<file path="config.mk">
export PLATFORM = asap7
export DESIGN_NAME = regfile_wb_arbiter
export DESIGN_NICKNAME = d
export VERILOG_FILES = /design/src/rtl/regfile_wb_arbiter_pkg.sv /design/src/rtl/regfile_wb_arbiter_wb_req_fifo.sv /design/src/rtl/regfile_wb_arbiter.sv
export SDC_FILE = /design/constraint.sdc
export NUM_CORES = 1
export LEC_CHECK = 0
export BUFFER_PORTS_ARGS = -buffer_cell BUFx4_ASAP7_75t_R
export CORE_ASPECT_RATIO = 1.25
export CORE_UTILIZATION = 45
export CORNER = TC
export DETAILED_ROUTE_END_ITERATION = 7
export GPL_TIMING_DRIVEN = 0
export HOLD_SLACK_MARGIN = 15.0
export PLACE_DENSITY_LB_ADDON = 0.12
export SKIP_LAST_GASP = 1
export SYNTH_ARGS = -nofsm -noshare
export SYNTH_HDL_FRONTEND = slang
export SYNTH_SLANG_ARGS = --single-unit
export TNS_END_PERCENT = 30
</file>
<file path="constraint.sdc">
# times in ps, capacitances in fF
create_clock -name clk -period 610 [get_ports clk]
set_clock_uncertainty 10 [all_clocks]
set_input_delay 122 -clock clk [delete_from_list [all_inputs] [get_ports clk]]
set_output_delay 122 -clock clk [all_outputs]
set_load 10 [all_outputs]
</file>
<file path="src/rtl/regfile_wb_arbiter_pkg.sv">
// regfile_wb_arbiter_pkg: shared constants, the write request type and the
// port-select encoding used by the register file write-port arbiter.
package regfile_wb_arbiter_pkg;

  localparam int REG_ADDR_W = 4;
  localparam int DATA_W     = 32;

  // Register 15 does not exist; writes aimed at it are consumed silently.
  localparam logic [REG_ADDR_W-1:0] PC_REG = 4'hF;

  typedef struct packed {
    logic [REG_ADDR_W-1:0] dest;
    logic [DATA_W-1:0]     data;
  } wb_req_t;

  // Which source owns the register file write port this cycle.
  typedef enum logic [1:0] {
    SEL_NONE   = 2'd0,
    SEL_WB0    = 2'd1,
    SEL_FIFO   = 2'd2,
    SEL_BYPASS = 2'd3
  } wb_sel_e;

  // True when a destination names a real register that may be written.
  function automatic logic is_real_dest(input logic [REG_ADDR_W-1:0] dest);
    return dest != PC_REG;
  endfunction

endpackage

</file>
<file path="src/rtl/regfile_wb_arbiter_wb_req_fifo.sv">
// wb_req_fifo: small circular queue holding late write-back requests.
// Besides the head it exports a per-entry valid bit and destination so the
// parent can compare decode-stage sources against every queued write.
// DEPTH must be a power of two so the pointers wrap by plain overflow.
module wb_req_fifo
  import regfile_wb_arbiter_pkg::*;
#(
  parameter  int DEPTH = 4,
  localparam int PTR_W = $clog2(DEPTH),
  localparam int CNT_W = PTR_W + 1
) (
  input  logic                             clk,
  input  logic                             rst,
  input  logic                             i_push,
  input  wb_req_t                          i_push_req,
  input  logic                             i_pop,
  output wb_req_t                          o_head,
  output logic [CNT_W-1:0]                 o_count,
  output logic [DEPTH-1:0]                 o_entry_valid,
  output logic [DEPTH-1:0][REG_ADDR_W-1:0] o_entry_dest
);

  wb_req_t          r_mem [DEPTH];
  logic [PTR_W-1:0] r_wr_ptr;
  logic [PTR_W-1:0] r_rd_ptr;
  logic [CNT_W-1:0] r_count;
  logic [DEPTH-1:0] r_valid;

  logic             w_full;
  logic             w_empty;
  logic             w_do_push;
  logic             w_do_pop;
  logic [DEPTH-1:0] w_set_mask;
  logic [DEPTH-1:0] w_clr_mask;

  assign w_full    = (r_count == CNT_W'(DEPTH));
  assign w_empty   = (r_count == '0);
  assign w_do_push = i_push && !w_full;
  assign w_do_pop  = i_pop && !w_empty;

  assign w_set_mask = DEPTH'(w_do_push) << r_wr_ptr;
  assign w_clr_mask = DEPTH'(w_do_pop) << r_rd_ptr;

  // Payload storage; contents of unused slots are don't-care, so no reset.
  always_ff @(posedge clk) begin
    if (w_do_push) begin
      r_mem[r_wr_ptr] <= i_push_req;
    end
  end

  // Pointers, occupancy and per-slot valid bits; reset drops everything queued.
  always_ff @(posedge clk) begin
    if (rst) begin
      r_wr_ptr <= '0;
      r_rd_ptr <= '0;
      r_count  <= '0;
      r_valid  <= '0;
    end else begin
      if (w_do_push) begin
        r_wr_ptr <= r_wr_ptr + PTR_W'(1);
      end
      if (w_do_pop) begin
        r_rd_ptr <= r_rd_ptr + PTR_W'(1);
      end
      case ({w_do_push, w_do_pop})
        2'b10:   r_count <= r_count + CNT_W'(1);
        2'b01:   r_count <= r_count - CNT_W'(1);
        default: r_count <= r_count;
      endcase
      r_valid <= (r_valid | w_set_mask) & ~w_clr_mask;
    end
  end

  // Flatten the stored destinations for the parent's hazard compare.
  always_comb begin
    o_entry_dest = '0;
    for (int i = 0; i < DEPTH; i++) begin
      o_entry_dest[i] = r_mem[i].dest;
    end
  end

  assign o_head        = r_mem[r_rd_ptr];
  assign o_count       = r_count;
  assign o_entry_valid = r_valid;

endmodule

</file>
<file path="src/rtl/regfile_wb_arbiter.sv">
// regfile_wb_arbiter: shares the register file write port between the
// pipeline write-back stage (requester 0, always wins) and a late-result
// source (requester 1, valid/ready) whose results wait in a small FIFO and
// drain on idle write-back cycles. A starvation counter asks the pipeline
// for a bubble when the FIFO head waits too long, and a pending-destination
// compare flags decode-stage hazards against queued writes.
// Optional feature: define WB_ARB_BYPASS_EN to let requester 1 reach the
// port in the same cycle when the FIFO is empty and requester 0 is idle.
module regfile_wb_arbiter
  import regfile_wb_arbiter_pkg::*;
#(
  parameter int FIFO_DEPTH   = 4,
  parameter int STARVE_LIMIT = 8
) (
  input  logic                      clk,
  input  logic                      rst,
  input  logic                      wb0_en,
  input  logic [REG_ADDR_W-1:0]     wb0_dest,
  input  logic [DATA_W-1:0]         wb0_data,
  input  logic                      wb1_valid,
  input  logic [REG_ADDR_W-1:0]     wb1_dest,
  input  logic [DATA_W-1:0]         wb1_data,
  output logic                      wb1_ready,
  input  logic [REG_ADDR_W-1:0]     src1,
  input  logic [REG_ADDR_W-1:0]     src2,
  output logic                      pend_hazard,
  output logic                      stall_req,
  output logic                      writeBackEn,
  output logic [REG_ADDR_W-1:0]     destWB,
  output logic [DATA_W-1:0]         resultWB,
  output logic [$clog2(FIFO_DEPTH):0] fifo_count
);

  localparam int CNT_W = $clog2(FIFO_DEPTH) + 1;

  wb_sel_e                              w_sel;
  wb_req_t                              w_port_req;
  wb_req_t                              w_head;
  wb_req_t                              w_wb1_req;
  logic [CNT_W-1:0]                     w_count;
  logic [FIFO_DEPTH-1:0]                w_entry_valid;
  logic [FIFO_DEPTH-1:0][REG_ADDR_W-1:0] w_entry_dest;
  logic                                 w_fifo_empty;
  logic                                 w_bypass_cand;
  logic                                 w_push;
  logic                                 w_pop;
  logic                                 w_hazard;

  logic [7:0]                           r_starve_cnt;
  logic                                 r_stall;

  assign w_wb1_req    = '{dest: wb1_dest, data: wb1_data};
  assign w_fifo_empty = (w_count == '0);

`ifdef WB_ARB_BYPASS_EN
  assign w_bypass_cand = wb1_valid;
`else
  assign w_bypass_cand = 1'b0;
`endif

  // Ready reflects occupancy at the start of the cycle; no pass-through when full.
  assign wb1_ready = (w_count < CNT_W'(FIFO_DEPTH));

  // Port ownership: pipeline first, then the queued head, then the optional bypass.
  always_comb begin
    w_sel = SEL_NONE;
    if (rst) begin
      w_sel = SEL_NONE;
    end else if (wb0_en) begin
      w_sel = SEL_WB0;
    end else if (!w_fifo_empty) begin
      w_sel = SEL_FIFO;
    end else if (w_bypass_cand) begin
      w_sel = SEL_BYPASS;
    end
  end

  assign w_pop  = (w_sel == SEL_FIFO);
  assign w_push = wb1_valid && wb1_ready && !rst && (w_sel != SEL_BYPASS);

  // Drive the register file port from whichever source owns it this cycle.
  always_comb begin
    w_port_req = '0;
    case (w_sel)
      SEL_WB0:    w_port_req = '{dest: wb0_dest, data: wb0_data};
      SEL_FIFO:   w_port_req = w_head;
      SEL_BYPASS: w_port_req = w_wb1_req;
      default:    w_port_req = '0;
    endcase
  end

  // Writes to register 15 still consume their slot but never enable the port.
  assign writeBackEn = (w_sel != SEL_NONE) && is_real_dest(w_port_req.dest);
  assign destWB      = w_port_req.dest;
  assign resultWB    = w_port_req.data;

  wb_req_fifo #(
    .DEPTH(FIFO_DEPTH)
  ) u_fifo (
    .clk          (clk),
    .rst          (rst),
    .i_push       (w_push),
    .i_push_req   (w_wb1_req),
    .i_pop        (w_pop),
    .o_head       (w_head),
    .o_count      (w_count),
    .o_entry_valid(w_entry_valid),
    .o_entry_dest (w_entry_dest)
  );

  assign fifo_count = w_count;

  // Conservative hazard: any queued real destination, including the one leaving now.
  always_comb begin
    w_hazard = 1'b0;
    for (int i = 0; i < FIFO_DEPTH; i++) begin
      if (w_entry_valid[i] && is_real_dest(w_entry_dest[i]) &&
          ((w_entry_dest[i] == src1) || (w_entry_dest[i] == src2))) begin
        w_hazard = 1'b1;
      end
    end
  end

  assign pend_hazard = w_hazard && !rst;

  // Count how long the head has waited behind the pipeline; saturates at 255.
  always_ff @(posedge clk) begin
    if (rst) begin
      r_starve_cnt <= '0;
    end else if (w_fifo_empty || w_pop) begin
      r_starve_cnt <= '0;
    end else if (r_starve_cnt != 8'hFF) begin
      r_starve_cnt <= r_starve_cnt + 8'd1;
    end
  end

  // Request a bubble once the head has starved long enough; drop it after the drain.
  always_ff @(posedge clk) begin
    if (rst) begin
      r_stall <= 1'b0;
    end else if (w_pop || w_fifo_empty) begin
      r_stall <= 1'b0;
    end else if (r_starve_cnt >= 8'(STARVE_LIMIT)) begin
      r_stall <= 1'b1;
    end
  end

  assign stall_req = r_stall;

endmodule

</file>
**Yosys cells after proc, flatten, opt, wreduce, memory -nomap -nowiden**

Memory sizes are Yosys's and may differ from the RTL's. A register that Yosys moved wholly into a read port is not among the register bits.
Cells that the tools add are included.

- Register bits: 20
- Latch bits: 0
- Memory bits (writable): 144
- Memory bits (read-only): 0
- Output and inout port bits: 43
- Word-level logic and storage cells: 80
- Memories kept: 1

- $add $sub $neg: 5
- Multiply operators: 0
- Divide/modulo/power cells: 0
- Magnitude comparators: 2
- Eq/ne operators: 21
- Shift operators: 2
- Multiplexer cells: 13
- Bitwise operators: 3
- Reduce and logical (&&, ||, !) cells: 27

Memories:

| name | depth | bits a word | read ports | clocked after Yosys merged registers in | write ports | line | RTL |
|---|---|---|---|---|---|---|---|
| u_fifo.r_mem | 4 | 36 | 5 | 1 | 1 | regfile_wb_arbiter_wb_req_fifo.sv:23 | `wb_req_t r_mem [DEPTH];` |

Operators by type and width:

| operator | number |
|---|---|
| $pmux W36 S3 | 1 |
| $eq A4 B4 Y1 | 8 |
| $ne A4 B4 Y1 const B | 5 |
| $logic_and A1 B1 Y1 | 15 |
| $mux W2 | 5 |
| $add A8 B1 Y8 const B | 1 |
| $ge A8 B4 Y1 const B | 1 |
| $ne A8 B8 Y1 const B | 1 |
| $shl A1 B2 Y4 | 2 |
| $eq A2 B2 Y1 const B | 3 |
| $mux W1 | 6 |
| $pmux W3 S2 | 1 |
| $logic_or A1 B1 Y1 | 5 |
| $add A2 B1 Y2 const B | 2 |
| $and A4 B4 Y4 | 1 |
| $eq A2 B1 Y1 const B | 2 |
| $not A4 Y4 | 1 |
| $or A4 B4 Y4 | 1 |
| $reduce_bool A2 Y1 | 2 |
| $add A3 B1 Y3 const B | 1 |
| $eq A3 B3 Y1 const B | 1 |
| $logic_not A1 Y1 | 3 |
| $logic_not A3 Y1 | 1 |
| $lt A3 B3 Y1 const B | 1 |
| 3 further kinds | 3 |

**Logic depth before layout (Yosys ltp)**

Gate-level depths: netlist (run 1).

- Depth in word-level cells: 10
- Depth in mapped cells: 8
- Gate-level depth less buffers: 5

**Cells and area by module**

A second synthesis (run 1) with hierarchy kept.

- Cell total of the unflattened synthesis: 1025
- Area total of the unflattened synthesis: 124.849 um^2

By module, submodules not included:

| module | instances | cells each | area an instance (um^2) | seq. area each (um^2) |
|---|---|---|---|---|
| wb_req_fifo | 1 | 872 | 105.778 | 45.781 |
| regfile_wb_arbiter | 1 | 153 | 19.071 | 2.624 |

**Worst setup path after synthesis (run 1)**

Ideal clock, no wire load.

- Path kind: register -> output
- Start point: reg u_fifo.r_count[2], in the netlist u_fifo.o_count[2]
- End point: out writeBackEn
- Arrival time: 299.2 ps
- Data required time: 478.0 ps
- Setup slack: 178.8 ps
- Cell stages (with the launch flop): 7
- Path buffers: 1
- Cell sequence: DFFHQNx1 -> AND3x1 -> NOR3x1 -> BUFx3 -> OA21x2 -> OAI22x1 -> OA22x2

- Cells in the longest elaborated chain, start to end: 8
- Elaborated cells between the ends (all ways): 11
- Classes of those cells: eq/ne (4); mux (4); reduce/logical (3)

RTL lines:

| item | line | RTL |
|---|---|---|
| from (decl) | regfile_wb_arbiter_wb_req_fifo.sv:26 | `logic [CNT_W-1:0] r_count;` |
| from (signal assigned) | regfile_wb_arbiter_wb_req_fifo.sv:66 | `2'b10: r_count <= r_count + CNT_W'(1);` |
| from (signal assigned) | regfile_wb_arbiter_wb_req_fifo.sv:67 | `2'b01: r_count <= r_count - CNT_W'(1);` |
| from (signal assigned) | regfile_wb_arbiter_wb_req_fifo.sv:68 | `default: r_count <= r_count;` |
| $logic_not A3 Y1 * | regfile_wb_arbiter.sv:53 | `assign w_fifo_empty = (w_count == '0);` |
| $mux W2 * | regfile_wb_arbiter.sv:71 | `end else if (!w_fifo_empty) begin` |
| $mux W2 * | regfile_wb_arbiter.sv:69 | `end else if (wb0_en) begin` |
| $mux W2 * | regfile_wb_arbiter.sv:67 | `if (rst) begin` |
| $eq A2 B2 Y1 / $eq A2 B1 Y1 (equally long branches) | regfile_wb_arbiter.sv:84 | `case (w_sel)` |
| $pmux W36 S3 | regfile_wb_arbiter.sv:84 |  |
| $ne A4 B4 Y1 | regfile_wb_arbiter_pkg.sv:26 | `return dest != PC_REG;` |
| $logic_and A1 B1 Y1 * | regfile_wb_arbiter.sv:93 | `assign writeBackEn = (w_sel != SEL_NONE) && is_real_dest(w_port_req.dest);` |
| to (decl) | regfile_wb_arbiter.sv:28 | `output logic writeBackEn,` |

Mark *: on every way between the ends. The rest lies on a longest branch, timed or not.

==> results of run 1 <==
synthesized netlist by cell type (3+ instances only):
cell type / number / area (µm²)
AND2x2_ASAP7_75t_R: 12 / 1.050
AND3x1_ASAP7_75t_R: 43 / 3.762
AND3x2_ASAP7_75t_R: 3 / 0.3062
AND4x1_ASAP7_75t_R: 10 / 1.021
AO21x1_ASAP7_75t_R: 180 / 15.75
BUFx12f_ASAP7_75t_R: 4 / 1.050
BUFx2_ASAP7_75t_R: 39 / 2.843
BUFx3_ASAP7_75t_R: 13 / 1.137
BUFx6f_ASAP7_75t_R: 9 / 1.312
DFFHQNx1_ASAP7_75t_R: 166 / 48.41
INVx1_ASAP7_75t_R: 89 / 3.893
NAND2x1_ASAP7_75t_R: 75 / 6.561
NOR2x1_ASAP7_75t_R: 112 / 9.798
OA211x2_ASAP7_75t_R: 79 / 9.215
OA21x2_ASAP7_75t_R: 41 / 4.184
OAI21x1_ASAP7_75t_R: 3 / 0.3499
OR2x2_ASAP7_75t_R: 6 / 0.5249
OR3x1_ASAP7_75t_R: 7 / 0.6124
OR4x1_ASAP7_75t_R: 7 / 0.7144
XNOR2x2_ASAP7_75t_R: 4 / 0.6415
XOR2x2_ASAP7_75t_R: 34 / 5.453
logic make-up (layout without fill, tap and decap cells):
family | after synthesis | in the layout | share of synthesized area (%)
compound gates | 310 | 310 | 25.24
xor+xnor | 38 | 38 | 5.037
buf+inv | 156 | 312 | 8.615
flops | 166 | 166 | 40.00
simple gates | 284 | 284 | 21.10
worst register-to-register path, stage delays in order (launching register included):
cell	delay (ps)
DFFHQNx1_ASAP7_75t_R	72
NAND2x1_ASAP7_75t_R	27
OR3x2_ASAP7_75t_R	50
NOR2x1_ASAP7_75t_R	21
BUFx6f_ASAP7_75t_R	27
BUFx2_ASAP7_75t_R	42
AO21x1_ASAP7_75t_R	28
stage by stage:
step                      total power, W  instances  hold slack, ps  utilization [%]
after CTS                       0.001171       1244           38.61            54.44
after global placement         0.0008531       1213           49.02            52.00
final                           0.001167       1244           41.54            54.44
after floorplan                0.0007983        954           46.22                -
after global routing            0.001198       1244           36.96            54.44
after detailed placement       0.0008552       1213           48.51            52.00
per-layer routing:
layer  vias up  global-route usage, %  wire length (µm)  share of wire [%]
M4          98                  2.508               188                6.8
M1        3498                      -                 -                  -
M2        4686                  21.55              1075                 39
M7           -                      0                 0                  0
M5           0                  2.647                89                3.2
M6           0                      0                 0                  0
M3         418                  21.19              1406                 51
cell type report:
cell class,instances,share of cell area (%)
Buffer,66,4.482
Clock buffer,26,3.855
Clock inverter,5,0.6172
Inverter,90,2.752
Multi-Input combinational cell,632,43.14
Sequential cell,166,33.59
Tap cell,134,2.711
Timing Repair Buffer,125,8.853
worst max-delay path by stage:
stage	from	to	slack [ps]	depth (start not counted)
after floorplan	u_fifo.o_count[2]	writeBackEn	179	6
after global placement	wb0_en	writeBackEn	147	6
after detailed placement	wb0_en	writeBackEn	148	6
after CTS	flop	resultWB[21]	74	6
after global routing	flop	resultWB[21]	60	6
final	flop	resultWB[21]	78	6
report_power, final:
| part | switching (W) | internal (W) | leakage (nW) | total [W] |
|---|---|---|---|---|
| clock network | 0.000127 | 0.000195 | 8.94 | 0.000322 |
| registers | 0.0000644 | 0.000462 | 37.6 | 0.000527 |
| logic | 0.000132 | 0.000186 | 88.8 | 0.000318 |
| total | 0.000324 | 0.000843 | 135 | 0.00117 |
flip-flops by register name (all words and copies together), names as in the netlist, named ones only:
signal and count:
u_fifo.r_mem 144, r_starve_cnt 8, u_fifo.o_entry_valid 4, u_fifo.o_count 3, u_fifo.r_rd_ptr 2, u_fifo.r_wr_ptr 2
stall_req 1
==> tab_implementation.tex, run 1 <==
\begin{tabular}{lr}
\hline
Metric & Value \\
\hline
\multicolumn{2}{l}{\textbf{Floorplanning}} \\
\quad Die outline height & 20.33 µm \\
\quad Initial standard-cell utilization of the core & 45.71\% \\
\quad I/O pin count & 127 \\
\quad Die outline area & 338.9 µm² \\
\quad Number of cell rows & 67 \\
\quad Core Area & 264.7 µm² \\
\quad Floorplan die width & 16.67 µm \\
\multicolumn{2}{l}{\textbf{Synth}} \\
\quad Proportion of register bits with asynchronous set or reset after synthesis & 0\% \\
\quad Most used flip-flop cell after synthesis & DFFHQNx1\_ASAP7\_75t\_R \\
\quad Synth Net Count & 1038 \\
\quad Distinct cells, synth & 35 \\
\quad Sequential element share of the synthesized area & 40.00\% \\
\quad Synth warnings & 1 \\
\quad Synthesized instance count & 954 \\
\quad Avg Synthesized Cell Area & 0.1268 µm² \\
\quad Netlist area before placement & 121.0 µm² \\
\quad Total of flip-flops plus latches after synthesis & 166 \\
\multicolumn{2}{l}{\textbf{Clock tree}} \\
\quad Clock latency on the worst-skew pair & 85 ps \\
\quad Clock Sink Count & 166 \\
\quad Number of gates given a new drive strength after cts & 0 \\
\quad Clock Pin Slew Worst Setup and Hold Paths & 16 ps \\
\quad Clk root buf & BUFx4\_ASAP7\_75t\_R \\
\quad Setup Buffers After CTS & 0 \\
\quad Clock Path Buffers & 2 \\
\quad TritonCTS clock tree & built \\
\quad CTS Hold Bufs & 0 \\
\quad Maximum level of the CTS H-tree & 4 \\
\quad CTS buffer count & 17 \\
\multicolumn{2}{l}{\textbf{Worst hold path}} \\
\quad Endpoint of the worst hold path & u\_fifo.o\_entry\_valid[2] \\
\quad Number of cells on the worst hold path & 2 \\
\quad Min-Delay Path Class & in2reg \\
\quad Min-delay src & rst \\
\multicolumn{2}{l}{\textbf{Critical path}} \\
\quad Slack of the worst reg-to-reg path & 321 ps \\
\quad Crit path max-delay cell type & DFFHQNx1\_ASAP7\_75t\_R \\
\quad Data required time at the worst endpoint & 478 ps \\
\quad Worst path buffer plus inverter count & 3 \\
\quad Cells along the critical path & INVx1 > BUFx2 > OA211x2 > OA21x2 > AO21x1 > BUFx4 \\
\quad R2R cell count & 6 \\
\quad Maximum fanout along the worst path & 10 \\
\quad Classification of the worst setup path & reg2out \\
\quad Peak per-stage delay on the critical path & 86 ps \\
\quad Reg-to-Reg Start & u\_fifo.o\_count[2] \\
\quad Critical Path Source Type & flop \\
\quad Endpoint of the most critical register-to-register path & u\_fifo.r\_mem[3][16] \\
\quad Kind of cell adding the most delay to the critical path & buffers and inverters \\
\quad Arrival time of the worst setup path & 400 ps \\
\quad Nature of the critical path endpoint & output pin \\
\multicolumn{2}{l}{\textbf{Place}} \\
\quad Setup WS pre-CTS & 147.7 ps \\
\quad Dpl hpwl & 1954 µm \\
\quad Gpl congestion & 0.5589 \\
\quad Cell Area, Placed & 137.7 µm² \\
\quad Number of port buffers & 125 \\
\multicolumn{2}{l}{\textbf{Routing}} \\
\quad Via total after detailed routing & 8700 \\
\quad Starting DRC count in detailed routing & 193 \\
\quad Routed via count divided by cell count & 6.994 \\
\quad Average wire per cell in the routed design & 2.219 µm \\
\quad DR DRC count & 0 \\
\quad First-pass iteration count of the detailed router & 4 \\
\quad Total wirelength of the detailed-routed design & 2760 µm \\
\quad Residual antenna-violating net count after detailed routing & 0 \\
\multicolumn{2}{l}{\textbf{Power}} \\
\quad Leakage & 135.3 nW \\
\quad Pwr per Cell Area & 8097 nW/µm² \\
\quad Peak supply drop & 2.314 mV \\
\multicolumn{2}{l}{\textbf{Global routing}} \\
\quad Global-route wire length before repair & 4184 µm \\
\quad Number of global-route vias before repair & 8075 \\
\quad Total grt overflow & 0 \\
\quad Overall routing resource usage & 9.900\% \\
\quad Pin count of the biggest net entering global routing & 17 \\
\multicolumn{2}{l}{\textbf{Finish}} \\
\quad Diodes inserted & 0 \\
\quad Commonest non-fill, non-tap cell in the layout & AO21x1\_ASAP7\_75t\_R \\
\quad Post-route cell area & 144.1 µm² \\
\quad Commonest cells after routing, fill and taps aside & AO21x1\_ASAP7\_75t\_R (180), DFFHQNx1\_ASAP7\_75t\_R (166), BUFx4\_ASAP7\_75t\_R (126) \\
\quad Total area of multi-input combinational cells & 62.17 µm² \\
\quad Fraction of final layout cells sized beyond drive strength 1 & 36.94\% \\
\quad Final net count & 1182 \\
\quad Area growth from synthesis to layout & 19.10\% \\
\quad Fill cell count & 1505 \\
\quad Area taken by flip-flops and latches & 48.41 µm² \\
\multicolumn{2}{l}{\textbf{Timing}} \\
\quad Final critical-path share of the clock period & 87.22\% \\
\quad Transition time of the tightest slew-check pin & 85.86 ps \\
\quad Setup repair after global routing missed its margin & no \\
\quad Final max-slew violation count & 0 \\
\quad Shortest period the worst path allows & 532.1 ps \\
\quad Final setup slack of the worst path & 77.94 ps \\
\quad Fmax & 1879 MHz \\
\quad Final Hold Violating Endpoints & 0 \\
\quad Setup TNS & 0 ps \\
\quad Max-slew headroom at the worst pin & 73.17\% \\
\quad Setup-violating endpoint count in the final report & 0 \\
\multicolumn{2}{l}{\textbf{Run}} \\
\quad \# Max-Cap Violations & 0 \\
\multicolumn{2}{l}{\textbf{Run status}} \\
\quad Outcome & finished, final reports clean \\
\hline
\end{tabular}
Note: power is estimated with default switching activity, not from simulation.
==> run 2: changes to the inputs <==
--- a/config.mk
+++ b/config.mk
@@ -7,6 +7,7 @@
 export LEC_CHECK = 0
 export BUFFER_PORTS_ARGS = -buffer_cell BUFx4_ASAP7_75t_R
 export CORE_ASPECT_RATIO = 1.25
+export CORE_MARGIN = 0.75
 export CORE_UTILIZATION = 45
 export CORNER = TC
 export DETAILED_ROUTE_END_ITERATION = 7
==> run 2 against run 1 <==
Critical endpoint unchanged; flip-flop and latch count is the same; global-route usage increased by 0.38 points; combinational power barely moved; sequential power hardly changed; hold slack worse by 1.5 ps.
==> tab_implementation.tex, run 2 (synthesized netlist as in run 1, its figures left out) <==
\begin{tabular}{lr}
\hline
Metric & Value \\
\hline
\multicolumn{2}{l}{\textbf{Run}} \\
\quad \# Max-Cap Violations & 0 (unchanged) \\
\multicolumn{2}{l}{\textbf{Clock tree}} \\
\quad Clock Pin Slew Worst Setup and Hold Paths & 17 ps (was 16 ps) \\
\quad CTS buffer count & 17 (unchanged) \\
\quad Maximum level of the CTS H-tree & 4 (unchanged) \\
\quad Clock Path Buffers & 2 (unchanged) \\
\quad TritonCTS clock tree & built (unchanged) \\
\quad CTS Hold Bufs & 0 (unchanged) \\
\quad Clock Sink Count & 166 (unchanged) \\
\quad Number of gates given a new drive strength after cts & 0 (unchanged) \\
\quad Clock latency on the worst-skew pair & 85 ps (about the same) \\
\quad Clk root buf & BUFx4\_ASAP7\_75t\_R (unchanged) \\
\quad Setup Buffers After CTS & 0 (unchanged) \\
\multicolumn{2}{l}{\textbf{Floorplanning}} \\
\quad Die outline area & 320.6 µm² (was 338.9 µm²) \\
\quad Die outline height & 19.83 µm (was 20.33 µm) \\
\quad Core Area & 264.7 µm² (unchanged) \\
\quad Number of cell rows & 67 (unchanged) \\
\quad I/O pin count & 127 (unchanged) \\
\quad Initial standard-cell utilization of the core & 45.71\% (unchanged) \\
\quad Floorplan die width & 16.17 µm (was 16.67 µm) \\
\multicolumn{2}{l}{\textbf{Power}} \\
\quad Internal Pwr Total & 0.0008791 W (was 0.0008428 W) \\
\quad Reg power frac & 43.5\% (was 45.1\%) \\
\quad Peak supply drop & 3.002 mV (was 2.314 mV) \\
\quad Leakage & 137.0 nW (was 135.3 nW) \\
\quad Combinational group share of total power & 26.3\% (was 27.3\%) \\
\quad Switching fraction of total power & 27.29\% (was 27.76\%) \\
\quad Pwr per Cell Area & 8344 nW/µm² (was 8097 nW/µm²) \\
\quad Switch Pwr & 0.0003299 W (was 0.0003239 W) \\
\quad Clock share of power & 30.1\% (was 27.6\%) \\
\quad Overall power & 0.001209 W (was 0.001167 W) \\
\multicolumn{2}{l}{\textbf{Critical path}} \\
\quad Peak per-stage delay on the critical path & 85 ps (was 86 ps) \\
\quad Maximum fanout along the worst path & 10 (unchanged) \\
\quad Kind of cell adding the most delay to the critical path & buffers and inverters (unchanged) \\
\quad Crit path max-delay cell type & DFFHQNx1\_ASAP7\_75t\_R (unchanged) \\
\quad Critical Path Source Type & flop (unchanged) \\
\quad Arrival time of the worst setup path & 399 ps (was 400 ps) \\
\quad Worst path buffer plus inverter count & 3 (unchanged) \\
\quad Classification of the worst setup path & reg2out (unchanged) \\
\quad Cells along the critical path & INVx1 > BUFx2 > OA211x2 > OA21x2 > AO21x1 > BUFx4 (unchanged) \\
\quad Data required time at the worst endpoint & 478 ps (about the same) \\
\quad Nature of the critical path endpoint & output pin (unchanged) \\
\multicolumn{2}{l}{\textbf{Finish}} \\
\quad Fraction of final layout cells sized beyond drive strength 1 & 36.99\% (was 36.94\%) \\
\quad Register bank with the most flops & u\_fifo.r\_mem (unchanged) \\
\quad Flip-flop count of the largest register after layout & 144 (unchanged) \\
\quad Commonest non-fill, non-tap cell in the layout & AO21x1\_ASAP7\_75t\_R (unchanged) \\
\quad Commonest cells after routing, fill and taps aside & AO21x1\_ASAP7\_75t\_R (180), DFFHQNx1\_ASAP7\_75t\_R (166), BUFx4\_ASAP7\_75t\_R (126) (unchanged) \\
\quad Final net count & 1182 (unchanged) \\
\quad Area growth from synthesis to layout & 19.76\% (was 19.10\%) \\
\quad Diodes inserted & 0 (unchanged) \\
\multicolumn{2}{l}{\textbf{Timing}} \\
\quad Shortest period the worst path allows & 531.2 ps (was 532.1 ps) \\
\quad Setup TNS & 0 ps (unchanged) \\
\quad Final max-slew violation count & 0 (unchanged) \\
\quad Setup repair after global routing missed its margin & no (unchanged) \\
\quad Final critical-path share of the clock period & 87.08\% (was 87.22\%) \\
\quad Final Hold Violating Endpoints & 0 (unchanged) \\
\quad Max-slew headroom at the worst pin & 74.65\% (was 73.17\%) \\
\quad Fmax & 1883 MHz (was 1879 MHz) \\
\quad Transition time of the tightest slew-check pin & 81.13 ps (was 85.86 ps) \\
\quad Setup-violating endpoint count in the final report & 0 (unchanged) \\
\multicolumn{2}{l}{\textbf{Routing}} \\
\quad Residual antenna-violating net count after detailed routing & 0 (unchanged) \\
\quad First-pass iteration count of the detailed router & 4 (unchanged) \\
\quad Routed via count divided by cell count & 6.941 (was 6.994) \\
\quad DR DRC count & 0 (unchanged) \\
\quad Total wirelength of the detailed-routed design & 2695 µm (was 2760 µm) \\
\quad Via total after detailed routing & 8642 (was 8700) \\
\quad Average wire per cell in the routed design & 2.165 µm (was 2.219 µm) \\
\quad Starting DRC count in detailed routing & 166 (was 193) \\
\multicolumn{2}{l}{\textbf{Place}} \\
\quad Number of port buffers & 125 (unchanged) \\
\quad Dpl hpwl & 1899 µm (was 1954 µm) \\
\quad Gpl congestion & 0.5529 (was 0.5589) \\
\multicolumn{2}{l}{\textbf{Global routing}} \\
\quad Global-route wire length before repair & 4112 µm (was 4184 µm) \\
\quad Overall routing resource usage & 10.28\% (was 9.900\%) \\
\quad Pin count of the biggest net entering global routing & 17 (unchanged) \\
\quad Number of global-route vias before repair & 8200 (was 8075) \\
\quad Total grt overflow & 0 (unchanged) \\
\multicolumn{2}{l}{\textbf{Run status}} \\
\quad Outcome & finished, final reports clean (unchanged) \\
\multicolumn{2}{l}{\textbf{Worst hold path}} \\
\quad Min-Delay Path Class & in2reg (unchanged) \\
\hline
\end{tabular}
run 2: cell count changes in the layout (fill, tap and decap cells not counted), sizes merged:
cell / change
INV: +2
CKINVDC: -1
run 2: path summary, 6_finish.rpt:
kind,start,endpoint,slack (ps),cells after the start
hold / removal,rst,u_fifo.o_entry_valid[2],40,2
setup reg to reg,u_fifo.o_count[2],u_fifo.r_mem[3][15],325,6
setup / recovery,flop,resultWB[21],79,6
hold reg to reg,u_fifo.o_entry_valid[2],u_fifo.o_entry_valid[2],49,1
run 2: per-stage QoR:
stage	instance area (µm²)	cells	hold WS (ps)	setup slack [ps]	utilization, %
global route	144.9	1245	36.50	60.60	54.74
floorplan	121.0	954	46.22	178.8	-
finish	144.9	1245	40.05	78.84	54.74
global placement	137.7	1213	49.10	148.2	52.00
detailed placement	137.7	1213	47.79	148.5	52.00
CTS	144.9	1245	37.94	76.16	54.74
run 2: final cells by class:
cell class / instances / area [µm²]
Inverter: 90 / 3.966
Fill cell: 1422 / 119.8
Clock inverter: 6 / 0.8165
Timing Repair Buffer: 125 / 12.76
Buffer: 66 / 6.459
Clock buffer: 26 / 6.430
Sequential cell: 166 / 48.41
Tap cell: 134 / 3.907
Multi-Input combinational cell: 632 / 62.17
run 2: metal layers:
metal  GRT usage (%)  up-vias  wire (µm)
M6                 0        0          0
M4             2.405       87        168
M3             22.55      361       1376
M7                 0        -          0
M5             2.323        0         76
M1                 -     3499          -
M2             22.39     4695       1075
run 2: power by group through the flow:
stage / registers (W) / clock network, W / logic (W)
after detailed placement: 0.000538 / 0 / 0.000317
final: 0.000526 / 0.000365 / 0.000318
after global placement: 0.000538 / 0 / 0.000315
after CTS: 0.000527 / 0.000366 / 0.000319
after floorplan: 0.000531 / 0 / 0.000267
after global routing: 0.000531 / 0.000376 / 0.000334
==> run 3: changes to the inputs <==
--- a/config.mk
+++ b/config.mk
@@ -17,5 +17,7 @@
 export SKIP_LAST_GASP = 1
 export SYNTH_ARGS = -nofsm -noshare
 export SYNTH_HDL_FRONTEND = slang
+export SYNTH_HIERARCHICAL = 1
+export SYNTH_MINIMUM_KEEP_SIZE = 0
 export SYNTH_SLANG_ARGS = --single-unit
 export TNS_END_PERCENT = 30
==> constraint.sdc (replaced) <==
# times in ps, capacitances in fF
create_clock -name clk -period 690 [get_ports clk]
set_clock_uncertainty 10 [all_clocks]
set_input_delay 138 -clock clk [delete_from_list [all_inputs] [get_ports clk]]
set_output_delay 138 -clock clk [all_outputs]
set_load 10 [all_outputs]
==> run 3 against run 2 <==
Global-route usage increased by 0.56 points; first-iteration DRC count decreased by 1.2%; die area increased by 2.9%; hold slack improved by 5.9 ps; combinational power decreased by 23%; utilization decreased by 0.39 points; non-clock buffer count increased by 27; critical path depth increased by 4; largest power group unchanged; highest routed layer unchanged; via count increased by 5.7%; final cell count increased by 5.9%.
==> tab_implementation.tex, run 3 <==
\begin{tabular}{lr}
\hline
Metric & Value \\
\hline
\multicolumn{2}{l}{\textbf{Global routing}} \\
\quad Number of global-route vias before repair & 8694 (was 8200) \\
\quad Pin count of the biggest net entering global routing & 17 (unchanged) \\
\quad Global-route wire length before repair & 4447 µm (was 4112 µm) \\
\quad Total grt overflow & 0 (unchanged) \\
\quad Overall routing resource usage & 10.83\% (was 10.28\%) \\
\multicolumn{2}{l}{\textbf{Finish}} \\
\quad Diodes inserted & 0 (unchanged) \\
\quad Flip-flop count of the largest register after layout & 144 (unchanged) \\
\quad Commonest cells after routing, fill and taps aside & AO21x1\_ASAP7\_75t\_R (200), DFFHQNx1\_ASAP7\_75t\_R (166), NOR2x1\_ASAP7\_75t\_R (142) (was AO21x1\_ASAP7\_75t\_R (180), DFFHQNx1\_ASAP7\_75t\_R (166), BUFx4\_ASAP7\_75t\_R (126)) \\
\quad Commonest non-fill, non-tap cell in the layout & AO21x1\_ASAP7\_75t\_R (unchanged) \\
\quad Register bank with the most flops & u\_fifo/r\_mem (was u\_fifo.r\_mem) \\
\quad Post-route cell area & 148.2 µm² (was 144.9 µm²) \\
\quad Area growth from synthesis to layout & 18.68\% (was 19.76\%) \\
\quad Final net count & 1254 (was 1182) \\
\quad Fin util & 54.35\% (was 54.74\%) \\
\quad Fraction of final layout cells sized beyond drive strength 1 & 32.63\% (was 36.99\%) \\
\multicolumn{2}{l}{\textbf{Synth}} \\
\quad Post-synthesis compound-gate area fraction & 24.86\% (was 25.24\%) \\
\quad Proportion of register bits with asynchronous set or reset after synthesis & 0\% (unchanged) \\
\quad Netlist area before placement & 124.8 µm² (was 121.0 µm²) \\
\quad Fraction of the mapped netlist area in simple logic gates & 19.74\% (was 21.10\%) \\
\quad Xor-xnor portion of the synthesized cell area & 4.893\% (was 5.037\%) \\
\quad Sequential element share of the synthesized area & 38.77\% (was 40.00\%) \\
\quad Total of flip-flops plus latches after synthesis & 166 (unchanged) \\
\quad Most used flip-flop cell after synthesis & DFFHQNx1\_ASAP7\_75t\_R (unchanged) \\
\quad Synth warnings & 33 (was 1) \\
\quad Avg Synthesized Cell Area & 0.1218 µm² (was 0.1268 µm²) \\
\quad Area contributors post-synth & DFFHQNx1\_ASAP7\_75t\_R (39\%), AO21x1\_ASAP7\_75t\_R (14\%), NOR2x1\_ASAP7\_75t\_R (9.9\%) (was DFFHQNx1\_ASAP7\_75t\_R (40\%), AO21x1\_ASAP7\_75t\_R (13\%), NOR2x1\_ASAP7\_75t\_R (8.1\%)) \\
\quad Post-synth top area share & 38.77\% (was 40.00\%) \\
\quad Synth Net Count & 1109 (was 1038) \\
\quad Synthesized instance count & 1025 (was 954) \\
\quad Synth cell count leaders & AO21x1\_ASAP7\_75t\_R (200), DFFHQNx1\_ASAP7\_75t\_R (166), NOR2x1\_ASAP7\_75t\_R (142) (was AO21x1\_ASAP7\_75t\_R (180), DFFHQNx1\_ASAP7\_75t\_R (166), NOR2x1\_ASAP7\_75t\_R (112)) \\
\quad Distinct cells, synth & 33 (was 35) \\
\quad Post-synth top area cell & DFFHQNx1\_ASAP7\_75t\_R (unchanged) \\
\quad Share of synthesized cell area in full adder, half adder and majority cells & 0\% (unchanged) \\
\quad Cell with the most instances after synthesis & AO21x1\_ASAP7\_75t\_R (unchanged) \\
\quad Main combinational cell family by area after synthesis & compound AO/OA/AOI/OAI gates (unchanged) \\
\multicolumn{2}{l}{\textbf{Power}} \\
\quad Leakage & 141.7 nW (was 137.0 nW) \\
\quad Peak supply drop & 2.107 mV (was 3.002 mV) \\
\quad Pwr per Cell Area & 6653 nW/µm² (was 8344 nW/µm²) \\
\multicolumn{2}{l}{\textbf{Clock tree}} \\
\quad Number of gates given a new drive strength after cts & 0 (unchanged) \\
\quad Clock Pin Slew Worst Setup and Hold Paths & 17 ps (about the same) \\
\quad Clock latency on the worst-skew pair & 85 ps (about the same) \\
\quad Clock Sink Count & 166 (unchanged) \\
\quad Setup Buffers After CTS & 0 (unchanged) \\
\quad CTS buffer count & 17 (unchanged) \\
\quad TritonCTS clock tree & built (unchanged) \\
\quad CTS Hold Bufs & 0 (unchanged) \\
\quad Clock Path Buffers & 2 (unchanged) \\
\quad Clk root buf & BUFx4\_ASAP7\_75t\_R (unchanged) \\
\quad Maximum level of the CTS H-tree & 4 (unchanged) \\
\multicolumn{2}{l}{\textbf{Floorplanning}} \\
\quad Die outline area & 330.0 µm² (was 320.6 µm²) \\
\quad Core Area & 272.6 µm² (was 264.7 µm²) \\
\quad I/O pin count & 127 (unchanged) \\
\quad Die outline height & 20.12 µm (was 19.83 µm) \\
\quad Floorplan die width & 16.40 µm (was 16.17 µm) \\
\quad Initial standard-cell utilization of the core & 45.79\% (was 45.71\%) \\
\quad Number of cell rows & 68 (was 67) \\
\multicolumn{2}{l}{\textbf{Routing}} \\
\quad Wire length on M3 & 1494 µm (was 1376 µm) \\
\quad Via total after detailed routing & 9138 (was 8642) \\
\quad Total wirelength of the detailed-routed design & 2901 µm (was 2695 µm) \\
\quad Residual antenna-violating net count after detailed routing & 0 (unchanged) \\
\quad First-pass iteration count of the detailed router & 5 (was 4) \\
\quad Average wire per cell in the routed design & 2.199 µm (was 2.165 µm) \\
\quad DR DRC count & 0 (unchanged) \\
\quad M2 WL & 1128 µm (was 1075 µm) \\
\quad Starting DRC count in detailed routing & 164 (was 166) \\
\quad M4 wire len & 210 µm (was 168 µm) \\
\quad Routed via count divided by cell count & 6.928 (was 6.941) \\
\multicolumn{2}{l}{\textbf{Timing}} \\
\quad Hold\_ws & 45.92 ps (was 40.05 ps) \\
\quad Fmax & 1650 MHz \\
\quad Setup-violating endpoint count in the final report & 0 (unchanged) \\
\quad Final max-slew violation count & 0 (unchanged) \\
\quad Final Hold Violating Endpoints & 0 (unchanged) \\
\quad Shortest period the worst path allows & 606.2 ps \\
\quad Setup TNS & 0 ps (unchanged) \\
\quad Final setup slack of the worst path & 83.85 ps (was 78.84 ps) \\
\quad Final critical-path share of the clock period & 87.85\% \\
\quad Transition time of the tightest slew-check pin & 74.67 ps (was 81.13 ps) \\
\quad Max-slew headroom at the worst pin & 76.66\% (was 74.65\%) \\
\quad Setup repair after global routing missed its margin & no (unchanged) \\
\multicolumn{2}{l}{\textbf{Critical path}} \\
\quad Maximum fanout along the worst path & 10 (unchanged) \\
\quad Arrival time of the worst setup path & 458 ps (was 399 ps) \\
\quad R2R cell count & 10 (was 6) \\
\quad Nature of the critical path endpoint & output pin (unchanged) \\
\quad Classification of the worst setup path & reg2out (unchanged) \\
\quad Data required time at the worst endpoint & 542 ps (was 478 ps) \\
\quad Critical Path Source Type & flop (unchanged) \\
\multicolumn{2}{l}{\textbf{Worst hold path}} \\
\quad Number of cells on the worst hold path & 1 (was 2) \\
\quad Min-Delay Path Class & reg2reg (was in2reg) \\
\multicolumn{2}{l}{\textbf{Place}} \\
\quad Number of port buffers & 126 (was 125) \\
\quad Dpl hpwl & 2088 µm (was 1899 µm) \\
\quad Setup WS pre-CTS & 159.8 ps (was 148.5 ps) \\
\quad Gpl congestion & 0.5790 (was 0.5529) \\
\quad Cell Area, Placed & 141.7 µm² (was 137.7 µm²) \\
\multicolumn{2}{l}{\textbf{Run status}} \\
\quad Outcome & finished, final reports clean (unchanged) \\
\multicolumn{2}{l}{\textbf{Run}} \\
\quad \# Max-Cap Violations & 0 (unchanged) \\
\hline
\end{tabular}
## run 3: changes by cell type in the layout (fill, tap and decap cells not counted), sizes merged, moves of 31 or more
cell and delta:
INV +47, XNOR2 +31, AO21 +38, XOR2 -31, NAND2 -34, AO32 +36
OA21 -36
## run 3: cells by family after synthesis
kind of cell / after synthesis
AO/OA/AOI/OAI: 319
XOR/XNOR: 38
buffers and inverters: 228
flip-flops: 166
AND/OR/NAND/NOR: 274
## run 3: layout make-up
class | instances | area [µm²]
inverter | 136 | 5.949
multi-input combinational | 631 | 61.79
clock buffer | 25 | 5.526
fill | 1534 | 124.5
timing repair buffer | 126 | 12.86
tap | 136 | 3.966
sequential | 166 | 48.41
clock inverter | 7 | 0.9769
buffer | 92 | 8.704
## run 3: final timing paths
kind                  startpoint  slack (ps)                  end
max                         flop          84          writeBackEn
min          u_fifo/r_mem[1][10]          46  u_fifo/r_mem[1][10]
min reg2reg  u_fifo/r_mem[1][10]          46  u_fifo/r_mem[1][10]
max reg2reg    u_fifo/o_count[2]         299                 flop
## run 3: worst max-delay path, stage by stage (launching register included)
cell	delay [ps]
DFFHQNx1_ASAP7_75t_R	50
BUFx2_ASAP7_75t_R	39
INVx1_ASAP7_75t_R	44
BUFx2_ASAP7_75t_R	45
OA211x2_ASAP7_75t_R	44
AO21x1_ASAP7_75t_R	25
AO32x1_ASAP7_75t_R	31
BUFx2_ASAP7_75t_R	20
AND4x2_ASAP7_75t_R	23
NOR2x2_ASAP7_75t_R	10
BUFx4_ASAP7_75t_R	35
## run 3: layer usage
metal	part of all wire, %	track usage [%]
M7	0	0
M2	39	23.99
M6	0	0
M4	7.2	2.367
M3	51	23.41
M5	2.3	2.495
## run 3: per-stage QoR
step | power, W | instances
6_report | 0.0009859 | 1319
5_1_grt | 0.001013 | 1319
4_1_cts | 0.0009882 | 1319
3_5_place_dp | 0.0007020 | 1287
3_3_place_gp | 0.0007004 | 1287
2_1_floorplan | 0.0006593 | 1025
## run 3: power breakdown
part / internal, W / switching, W
clock network: 0.000175 / 0.000118
logic: 0.000144 / 0.000101
registers: 0.000399 / 0.0000491
total: 0.000718 / 0.000268
